**config.mk**
```make
export PLATFORM = asap7
export DESIGN_NAME = alu_operand_sel
export DESIGN_NICKNAME = d
export VERILOG_FILES = /design/src/rtl/alu_operand_sel.sv
export SDC_FILE = /design/constraint.sdc
export NUM_CORES = 1
export LEC_CHECK = 0
export BUFFER_PORTS_ARGS = -buffer_cell BUFx4_ASAP7_75t_R
export CORE_ASPECT_RATIO = 1.1
export CORE_MARGIN = 0.75
export CORE_UTILIZATION = 40
export CORNER = BC
export CTS_CLUSTER_DIAMETER = 15
export CTS_CLUSTER_SIZE = 10
export DETAILED_ROUTE_END_ITERATION = 10
export GPL_TIMING_DRIVEN = 0
export PLACE_DENSITY_LB_ADDON = 0.3
export SETUP_SLACK_MARGIN = 40.0
export SKIP_LAST_GASP = 1
export SLEW_MARGIN = 20
export SYNTH_ARGS = -nofsm -noshare
export SYNTH_HDL_FRONTEND = slang
export SYNTH_SLANG_ARGS = --single-unit
```
**constraint.sdc**
```tcl
# times in ps, capacitances in fF
create_clock -name clk -period 190 [get_ports clk]
set_clock_uncertainty 20 [all_clocks]
set_input_delay 9.5 -clock clk [delete_from_list [all_inputs] [get_ports clk]]
set_output_delay 9.5 -clock clk [all_outputs]
set_load 1 [all_outputs]
```
**src/rtl/alu_operand_sel.sv**
```systemverilog
// ALU B-operand selector: decodes a select code into a bus source, the step constant or zero, and buffers it in a 2-entry skid buffer.
// Latency: 1 cycle from accept to alu_b/out_valid when the buffer is empty.
// Backpressure: in_ready is registered and high while the skid entry is empty; operands hold steady while out_ready is low.
// Optional build macro ALU_OPERAND_SEL_ERRCNT_EN adds a 16-bit saturating err_cnt output counting illegal-select accepts.
module alu_operand_sel #(
    parameter int DATA_W     = 32,
    parameter int NUM_SRC    = 4,
    parameter int SEL_W      = 3,
    parameter int STEP_CONST = 4
) (
    input  logic                      clk,
    input  logic                      rst,
    input  logic                      in_valid,
    output logic                      in_ready,
    input  logic [SEL_W-1:0]          sel,
    input  logic [NUM_SRC*DATA_W-1:0] src_bus,
    output logic                      out_valid,
    input  logic                      out_ready,
    output logic [DATA_W-1:0]         alu_b,
    output logic                      sel_err,
`ifdef ALU_OPERAND_SEL_ERRCNT_EN
    output logic [15:0]               err_cnt,
`endif
    input  logic                      err_clr
);

    localparam logic [DATA_W-1:0] STEP_VAL = DATA_W'(STEP_CONST);

    logic [DATA_W-1:0] mainDat, skidDat, newDat;
    logic [DATA_W-1:0] mainDatNxt, skidDatNxt;
    logic              mainVld, skidVld, mainVldNxt, skidVldNxt;
    logic              inRdyQ, selErrQ;
    logic              isIllegal, accept, pop;

    assign accept = in_valid & inRdyQ;
    assign pop    = mainVld & out_ready;

    // Decode the select code into the operand value and an illegal flag.
    always_comb begin
        newDat    = '0;
        isIllegal = 1'b0;
        if (sel == SEL_W'(NUM_SRC)) begin
            newDat = STEP_VAL;
        end else if (sel == SEL_W'(NUM_SRC + 1)) begin
            newDat = '0;
        end else if (sel > SEL_W'(NUM_SRC + 1)) begin
            isIllegal = 1'b1;
        end else begin
            for (int k = 0; k < NUM_SRC; k++) begin
                if (sel == SEL_W'(k)) begin
                    newDat = src_bus[k*DATA_W +: DATA_W];
                end
            end
        end
    end

    // Skid-buffer next state: a pop refills main from skid first, otherwise from the new operand.
    always_comb begin
        mainVldNxt = mainVld;
        mainDatNxt = mainDat;
        skidVldNxt = skidVld;
        skidDatNxt = skidDat;
        if (pop) begin
            if (skidVld) begin
                // in_ready is low whenever skid is full, so no accept can collide here.
                mainDatNxt = skidDat;
                skidVldNxt = 1'b0;
            end else if (accept) begin
                mainDatNxt = newDat;
            end else begin
                mainVldNxt = 1'b0;
            end
        end else if (accept) begin
            if (!mainVld) begin
                mainVldNxt = 1'b1;
                mainDatNxt = newDat;
            end else begin
                skidVldNxt = 1'b1;
                skidDatNxt = newDat;
            end
        end
    end

    // Buffer registers; in_ready tracks the next skid state so it is a pure flop output.
    always_ff @(posedge clk or posedge rst) begin
        if (rst) begin
            mainVld <= 1'b0;
            mainDat <= '0;
            skidVld <= 1'b0;
            skidDat <= '0;
            inRdyQ  <= 1'b0;
        end else begin
            mainVld <= mainVldNxt;
            mainDat <= mainDatNxt;
            skidVld <= skidVldNxt;
            skidDat <= skidDatNxt;
            inRdyQ  <= !skidVldNxt;
        end
    end

    // Sticky illegal-select flag; a new illegal accept beats a simultaneous clear.
    always_ff @(posedge clk or posedge rst) begin
        if (rst) begin
            selErrQ <= 1'b0;
        end else if (accept && isIllegal) begin
            selErrQ <= 1'b1;
        end else if (err_clr) begin
            selErrQ <= 1'b0;
        end
    end

`ifdef ALU_OPERAND_SEL_ERRCNT_EN
    logic [15:0] errCntQ;

    // Saturating illegal-accept counter; clear plus illegal accept on one edge leaves a count of one.
    always_ff @(posedge clk or posedge rst) begin
        if (rst) begin
            errCntQ <= '0;
        end else if (accept && isIllegal) begin
            if (err_clr) begin
                errCntQ <= 16'd1;
            end else if (errCntQ != 16'hFFFF) begin
                errCntQ <= errCntQ + 16'd1;
            end
        end else if (err_clr) begin
            errCntQ <= '0;
        end
    end

    assign err_cnt = errCntQ;
`endif

    assign in_ready  = inRdyQ;
    assign out_valid = mainVld;
    assign alu_b     = mainDat;
    assign sel_err   = selErrQ;

endmodule
```
# Yosys cells after proc, flatten, opt, wreduce, memory -nomap -nowiden
# Cells that the tools add are included.
[totals] input_bits=136 out_inout_bits=35 elab_cells=51 regBits=68
[classes] n_bitwise=3 order_cmp=1 eq_ne=8 n_mux=24 n_reduce_logical=9
[op_table] cell="$mux 32" n=12
[op_table] cell="$mux 1" n=12
[op_table] cell="$reduce_and 3->1" n=3
[op_table] cell="$eq 3x2->1 const B" n=2
[op_table] cell="$eq 3x3->1 const B" n=2
[op_table] cell="$reduce_bool 2->1" n=3
[op_table] cell="$ne 2x2->1 const B" n=2
[op_table] cell="$eq 3x1->1 const B" n=1
[op_table] cell="$gt 3x3->1 const B" n=1
[op_table] cell="$logic_not 3->1" n=1
[op_table] cell="$and 1x1->1" n=2
[op_table] cell="$ne 2x1->1 const B" n=1
[op_table] cell="$logic_and 1x1->1" n=1
[op_table] cell="$logic_not 1->1" n=1
[op_table] cell="$not 1->1" n=1

# Logic depth before layout (Yosys ltp)
# Gate-level depths: netlist (run 1).
[depth] word_depth=11 ltp_mapped=6 ltp_nobuf=4

# Worst setup path after synthesis (run 1)
# No wires, ideal clock.
[synth_path] path_kind="register to register" from="register mainVld, in the netlist out_valid" to="register mainDat[2], in the netlist alu_b[2]" t_arrival_ps=152.4 setup_time_ps=15.6 synth_period_minus_slack_ps=188.0 required_time_ps=154.4 n_path_buf=1 path_stages_with_launch=6 slack_ps=2.0 path_cell_list="DFFASRHQNx1 -> INVx4 -> AND3x2 -> AOI211x1 -> BUFx6f -> AOI221x1"
[synth_via] elab_chain_len=3 elab_cells_between_ends=5 cone_classes="1 x eq/ne; 1 x mux; 1 x bitwise; 2 x reduce/logical"
[synth_rtl] item="start, declared" line_no="31" rtl="logic mainVld, skidVld, mainVldNxt, skidVldNxt;"
[synth_rtl] item="start signal, assigned" line_no="93" rtl="mainVld <= mainVldNxt;"
[synth_rtl] item="$and 1x1->1" line_no="36" rtl="assign pop = mainVld & out_ready;"
[synth_rtl] item="$ne 2x1->1 (no line) or $reduce_bool 2->1 (tied branches)"
[synth_rtl] item="$reduce_and 3->1 (no line)"
[synth_rtl] item="end signal, assigned" line_no="94" rtl="mainDat <= mainDatNxt;"
[synth_rtl] item="end, declared" line_no="29" rtl="logic [DATA_W-1:0] mainDat, skidDat, newDat;"
# Several ways; a longest one is shown, not always the timed one.
# A chain may end at the register's enable or synchronous reset.

# Worst setup path in the final report (run 1)
[layout_path] from="register mainVld, in the netlist out_valid" to="register skidDat[4]"
[layout_via] elab_chain_len=3
[layout_rtl] item="$and 1x1->1" line_no="36"
[layout_rtl] item="$not 1->1 (no line)"
[layout_rtl] item="$reduce_and 3->1 (no line) *"
[layout_rtl] item="end signal, assigned" line_no="96" rtl="skidDat <= skidDatNxt;"
[layout_rtl] item="end, declared" line_no="29"
# Mark *: on every way between the ends. The rest lies on a longest branch, timed or not.

==> results.sh, run 1 <==
export IMPL_setup_viol=6
export IMPL_clk_path_buf_depth=2
export IMPL_start_util_pct=41.1
export IMPL_ys_seq_area_share_pct=40.1
export IMPL_fmax_mhz=5220
export IMPL_cts_tree="built"
export IMPL_violations="negative setup slack"
export IMPL_drc=0
export IMPL_antenna_cells=0
export IMPL_dpl_instance_area_sq_um=89.3
export IMPL_busiest_layer="M3"
export IMPL_yosysUniqueCellTypes=24
export IMPL_grtUsageTotal_pct=11.7
export IMPL_final_cell_mix="258 x BUFx2, 144 x BUFx4, 100 x AND2x2"
export IMPL_final_area_sq_um=115
export IMPL_cp_max_fo=10
export IMPL_htree_levels=3
export IMPL_powerDensity_nw_per_um2=31400
export IMPL_synth_xor_xnor_area_share_pct=0
export IMPL_synth_seq_cells=68
export IMPL_clkLatencyLatePin_ps=46
export IMPL_io_buffers=169
export IMPL_p_comb_share_pct=55.9
export IMPL_hold_slack_ps=0.452
export IMPL_ys_top_cells_by_area="DFFASRHQNx1 40%, AND2x2 18%, AOI221x1 10%, AO21x1 8.9%, AOI22x1 7.0%"
export IMPL_intPower_w=0.00244
export IMPL_grt_pass1_wl_mm=2.95
export IMPL_avgSynthCellArea_sq_um=0.142
export IMPL_ir_drop_uv=8990
export IMPL_drive_gt1_share_pct=65.5
export IMPL_drv_cap=0
export IMPL_vias_per_cell=6.19
export IMPL_num_rows=48
export IMPL_grt_pass1_vias=6392
export IMPL_synthAdderAreaFrac_pct=0
export IMPL_synth_top_cell_area_share_pct=40.1
export IMPL_globalRoutem4Util_pct=3.16
export IMPL_dp_worst_setup_slack_ps=-7.54
export IMPL_die_width_microns=13.6
export IMPL_path_class="register to register"
export IMPL_drtAntennaViolNets=0
export IMPL_synth_comb_area_leader="compound AO/OA/AOI/OAI gates"
export IMPL_synthSimpleGateAreaFrac_pct=19.3
export IMPL_power_leakage_nw=68.0
export IMPL_required_ps=203
export IMPL_yosysTopAreaCell="DFFASRHQNx1"
export IMPL_setup_slack_ps=-1.56
export IMPL_rr_worst_depth=4
export IMPL_nets=1129
export IMPL_grt_max_degree=69
export IMPL_status="complete, but fails checks"
export IMPL_min_period_ps=192
export IMPL_core_region_area_sq_um=156
export IMPL_power_share_clock_pct=11.7
export IMPL_nFillCells=682
export IMPL_synth_area_sq_um=64.2
export IMPL_min_path_type="input pin to register"
export IMPL_power_switching_w=0.00118
export IMPL_drt_initial_drc_count=80
export IMPL_cts_sinks=68
export IMPL_final_util_pct=73.8
export IMPL_die_y_microns=14.8
export IMPL_hold_depth=6
export IMPL_routed_wl_mm=2.01
export IMPL_clk_pin_slew_ps=18
export IMPL_synth_warnings=1
export IMPL_power_frac_seq_pct=32.4
export IMPL_die_area_sq_um=201
export IMPL_drv_slew=0
export IMPL_vias=6771
export IMPL_drtPass1Iterations=4
export IMPL_grt_ovfl_total=0
export IMPL_p_sw_share_pct=32.6
export IMPL_netlist_instances=452
export IMPL_synth_compound_area_share_pct=33.0
export IMPL_rrSetupSlack_ps=-2
export IMPL_holdCritStartpoint="src_bus[60]"
export IMPL_gp_congestion=0.561
export IMPL_worstMarginPinSlew_ps=72.7
export IMPL_cts_made_buffers=9
export IMPL_wl_per_cell_microns=1.84
export IMPL_endpoint_kind="register"
export IMPL_syn_to_final_growth_pct=79.4
export IMPL_reg2reg_to="skidDat[4]$_DFFE_PP0P_"
export IMPL_hold_viol_final=0
export IMPL_ctsRootBufferMaster="BUFx4"
export IMPL_mostFrequentLayoutCell="BUFx2"
export IMPL_m2_usage_pct=24.0
export IMPL_use_m3_pct=25.2
export IMPL_slew_headroom_pct=77.3
export IMPL_rsz0062_at_grt="true"
export IMPL_holdPathEnd="skidDat[28]$_DFFE_PP0P_"
export IMPL_cp_data_arrival_time_ps=205
export IMPL_dp_hpwl_mm=1.29
export IMPL_worst_setup_path_start_kind="register"
export IMPL_pin_count=171
export IMPL_reg2reg_from="out_valid$_DFFE_PP0P_"
export IMPL_timing_final_crit_share_pct=101
==> kinds of logic after synthesis <==
| kind of cell | count (synthesis) |
|---|---|
| AO/OA/AOI/OAI | 165 |
| AND/OR/NAND/NOR | 141 |
| buffers and inverters | 77 |
| flip-flops | 68 |
| other | 1 |
==> how the worst max path moves through the flow <==
stage,start,to
floorplan,out_valid$_DFFE_PP0P_,alu_b[2]$_DFFE_PP0P_
global route,out_valid$_DFFE_PP0P_,alu_b[11]$_DFFE_PP0P_
finish,out_valid$_DFFE_PP0P_,skidDat[4]$_DFFE_PP0P_
global placement,out_valid$_DFFE_PP0P_,alu_b[3]$_DFFE_PP0P_
detailed placement,out_valid$_DFFE_PP0P_,alu_b[4]$_DFFE_PP0P_
CTS,out_valid$_DFFE_PP0P_,skidDat[4]$_DFFE_PP0P_
==> worst max-delay path, stage by stage (launching register included) <==
cell and delay [ps]:
DFFASRHQNx1 60, OR4x2 47, BUFx6f 22, AND2x4 17, AOI21x1 9
==> metal layers <==
layer	vias up	routed length, microns	share of wire [%]
M7	-	0	0
M5	0	110	5.5
M3	477	1060	53
M2	3602	657	33
M4	128	185	9.2
M6	0	0	0
M1	2564	-	-
==> Yosys cell counts (all sizes together) <==
cell type and count:
BUF 35, OR3 1, OR2 1, AOI21 32
AOI221 33, NOR2 3, AOI211 1, AOI22 31
AND3 2, NAND2 2, DFFASRHQN 68, OAI21 2
INV 42, AND2 131, OR4 1, TIEHI 1
OA211 1, AO21 65
==> power by group through the flow <==
| stage | sequential [W] | clock, W | combinational [W] |
|---|---|---|---|
| after detailed placement | 0.00120 | 0 | 0.00149 |
| after global placement | 0.00120 | 0 | 0.00147 |
| after CTS | 0.00118 | 0.000425 | 0.00183 |
| after global routing | 0.00119 | 0.000441 | 0.00210 |
| after floorplan | 0.00117 | 0 | 0.00103 |
| final | 0.00117 | 0.000422 | 0.00202 |
==> through the flow <==
stage	instances	setup TNS, ps	total power [W]
4_1_cts	997	0	0.00343
3_3_place_gp	784	-131	0.00267
5_1_grt	1094	-69.5	0.00373
2_1_floorplan	519	0	0.00220
3_5_place_dp	784	-173	0.00269
6_report	1094	-3.26	0.00362
==> area by class of cell <==
type / count / area, sq um / share of cell area [%]
clock inverters: 4 / 0.335 / 0.291
inverters: 42 / 1.91 / 1.66
tie cells: 68 / 2.97 / 2.58
repair buffers: 463 / 40.5 / 35.1
well taps: 96 / 2.80 / 2.43
flip-flops and latches: 68 / 25.8 / 22.4
clock buffers: 12 / 1.56 / 1.35
plain buffers: 35 / 3.78 / 3.28
multi-input cells: 306 / 35.6 / 30.9
==> sequential cells by signal, indices dropped and copies added, names as in the netlist <==
signal / count
alu_b: 32
skidDat: 32
in_ready: 1
out_valid: 1
sel_err: 1
skidVld: 1
==> repair_timing <==
item	CTS	global route
setup endpoints to repair	95	101
hold endpoints to repair	70	78
pin swaps	2	1
gates resized for setup	22	28
hold buffers	167	76
setup buffers	30	19
No activity file was read; power rests on OpenSTA's default activity.
==> run 2, diff against run 1 <==
--- a/config.mk
+++ b/config.mk
@@ -5,6 +5,7 @@
 export SDC_FILE = /design/constraint.sdc
 export NUM_CORES = 1
 export LEC_CHECK = 0
+export ABC_AREA = 1
 export BUFFER_PORTS_ARGS = -buffer_cell BUFx4_ASAP7_75t_R
 export CORE_ASPECT_RATIO = 1.1
 export CORE_MARGIN = 0.75
==> results.sh, run 2 <==
export IMPL_drive_gt1_share_pct=50.8
export IMPL_async_reset_ff_share_pct=100
export IMPL_min_period_ps=204
export IMPL_final_area_sq_um=142
export IMPL_cp_data_arrival_time_ps=218
export IMPL_synth_top_cell_area_share_pct=28.9
export IMPL_wl_m2_microns=904
export IMPL_dr_wl_m4_microns=221
export IMPL_final_util_pct=64.9
export IMPL_core_region_area_sq_um=219
export IMPL_grt_pass1_wl_mm=3.71
export IMPL_dp_hpwl_mm=1.61
export IMPL_path_class="register to register"
export IMPL_start_util_pct=40.9
export IMPL_setup_viol=62
export IMPL_routed_wl_mm=2.49
export IMPL_grt_max_degree=69
export IMPL_gp_congestion=0.557
export IMPL_drt_initial_drc_count=109
export IMPL_synth_seq_cells=68
export IMPL_htree_levels=3
export IMPL_hold_viol_final=0
export IMPL_required_ps=203
export IMPL_slowest_stage="DFFASRHQNx1"
export IMPL_min_path_type="input pin to register"
export IMPL_reg2reg_from="out_valid$_DFFE_PP0P_"
export IMPL_worstMarginPinSlew_ps=80.3
export IMPL_synth_most_common_cell="OAI21x1"
export IMPL_drv_slew=0
export IMPL_mostFrequentLayoutCell="BUFx2"
export IMPL_slew_headroom_pct=74.9
export IMPL_path_cells="INVx4 > AND3x1 > BUFx6f > AO21x2 > BUFx6f > BUFx12f > OAI21x1 > OAI21x1"
export IMPL_clk_path_buf_depth=2
export IMPL_ys_flop_type="DFFASRHQNx1"
export IMPL_final_cell_mix="294 x BUFx2, 143 x BUFx4, 130 x OAI21x1"
export IMPL_cts_made_buffers=9
export IMPL_nFillCells=1037
export IMPL_ctsRootBufferMaster="BUFx4"
export IMPL_nets=1287
export IMPL_netlist_instances=596
export IMPL_vias=7710
export IMPL_crit_buf_inv=4
export IMPL_hold_depth=7
export IMPL_grt_pass1_vias=7297
export IMPL_holdCritStartpoint="src_bus[2]"
export IMPL_grt_ovfl_total=0
export IMPL_pin_count=171
export IMPL_avgSynthCellArea_sq_um=0.150
export IMPL_fin_tns_setup_ps=-532
export IMPL_yosysUniqueCellTypes=24
export IMPL_drtPass1Iterations=4
export IMPL_critPathTopFamily="buffers and inverters"
export IMPL_cp_depth=8
export IMPL_die_y_microns=17.2
export IMPL_seq_area_sq_um=25.8
export IMPL_power_leakage_nw=83.7
export IMPL_cp_max_fo=10
export IMPL_clk_pin_slew_ps=18
export IMPL_setup_slack_ps=-14.2
export IMPL_fmax_mhz=4900
export IMPL_status="complete, but fails checks"
export IMPL_grtUsageTotal_pct=10.9
export IMPL_max_stage_delay_ps=52
export IMPL_startpoint="out_valid$_DFFE_PP0P_"
export IMPL_wl_per_cell_microns=1.96
export IMPL_multiInputGateArea_sq_um=54.1
export IMPL_endpoint_kind="register"
export IMPL_drv_cap=0
export IMPL_ys_seq_area_share_pct=28.9
export IMPL_ir_drop_uv=7840
export IMPL_violations="negative setup slack"
export IMPL_drtAntennaViolNets=0
export IMPL_vias_per_cell=6.07
export IMPL_synth_area_sq_um=89.3
export IMPL_num_rows=57
export IMPL_drc=0
export IMPL_yosysTopAreaCell="DFFASRHQNx1"
export IMPL_wl_m3_mm=1.29
export IMPL_clkLatencyLatePin_ps=48
export IMPL_rr_worst_depth=8
export IMPL_dpl_instance_area_sq_um=114
export IMPL_die_area_sq_um=270
export IMPL_cts_sinks=68
export IMPL_worst_setup_path_start_kind="register"
export IMPL_die_width_microns=15.7
export IMPL_cts_tree="built"
export IMPL_ys_top_cells_by_area="DFFASRHQNx1 29%, NAND3x1 17%, OAI21x1 17%, NAND3x2 9.5%, NAND2x1 6.3%"
export IMPL_powerDensity_nw_per_um2=23800
export IMPL_synth_warnings=1
export IMPL_antenna_cells=0
export IMPL_timing_final_crit_share_pct=107
export IMPL_io_buffers=168
export IMPL_synthTopCellsByCount="130 x OAI21x1, 97 x NAND3x1, 74 x INVx1"
export IMPL_rsz0062_at_grt="true"
export IMPL_syn_to_final_growth_pct=58.8
## run 2: changes by cell type after synthesis, moves of 6 or more
cell	change
NAND2x1	+63
NAND3x2	+29
BUFx6f	+7
INVx1	+34
BUFx12f	+6
BUFx3	+7
NOR3x1	+32
AOI221x1	-33
AND2x2	-130
AOI21x1	-32
NAND3x1	+97
AOI22x1	-31
OAI21x1	+128
AO21x1	-31
## run 2: through the flow
| stage | hold slack, ps | power [W] | setup WS (ps) | instances |
|---|---|---|---|---|
| after CTS | -37.5 | 0.00328 | -10.5 | 1179 |
| after global placement | 11.9 | 0.00258 | -16.9 | 945 |
| final | 1.70 | 0.00337 | -14.2 | 1270 |
| after global routing | 1.21 | 0.00349 | -16.9 | 1270 |
| after floorplan | -5.96 | 0.00215 | -5.25 | 663 |
| after detailed placement | 12.1 | 0.00259 | -16.8 | 945 |
## run 2: timing repair
action                                  CTS  global route
setup buffers                            13             8
endpoints found under the setup margin   78           102
pin swaps                                 1             0
gates cloned                              8             0
hold buffers                            197            81
gates resized for setup                  50            25
hold endpoints to repair                 68           133
## run 2: layer usage
layer	vias to the layer above	GRT usage (%)	part of all wire (%)
M7	-	0	0
M6	0	0	0
M5	0	2.48	3.2
M4	97	2.94	8.9
M3	433	22.7	52
M2	4176	25.0	36
M1	3004	-	-
## run 2: power by group
group          switching [W]  internal (W)  total [W]
Sequential          0.000173      0.000831    0.00100
Combinational       0.000946      0.000982    0.00193
Clock               0.000204      0.000238   0.000442
## run 2: cells by family (layout without fill, tap and decap cells)
logic type | after synthesis | after routing | share of synthesized area, %
and+or+nand+nor | 230 | 230 | 39.9
DFF | 68 | 68 | 28.9
other | 1 | 68 | 0.0490
buffers and inverters | 130 | 623 | 10.5
AOI/OAI and AO/OA | 167 | 167 | 20.7
## run 2: worst reg2reg max path, stage delays in order, from the launching register on
cell and delay [ps]:
DFFASRHQNx1 52, INVx4 11, AND3x1 21, BUFx6f 15, AO21x2 14, BUFx6f 17, BUFx12f 18, OAI21x1 13
OAI21x1 9
## run 2: worst paths after layout
check	to	slack, ps
max	alu_b[22]$_DFFE_PP0P_	-14
min	skidDat[2]$_DFFE_PP0P_	2
max reg2reg	alu_b[22]$_DFFE_PP0P_	-14
min reg2reg	skidDat[20]$_DFFE_PP0P_	18
max in group asynchronous	skidDat[8]$_DFFE_PP0P_	122
min in group asynchronous	alu_b[21]$_DFFE_PP0P_	4
## run 2: cell type report
class | instances | share of cell area [%]
Sequential cell | 68 | 18.2
Tie cell | 68 | 2.10
Multi-Input combinational cell | 397 | 38.2
Clock buffer | 14 | 1.24
Inverter | 79 | 2.56
Tap cell | 114 | 2.34
Clock inverter | 2 | 0.113
Timing Repair Buffer | 477 | 30.3
Buffer | 51 | 5.02
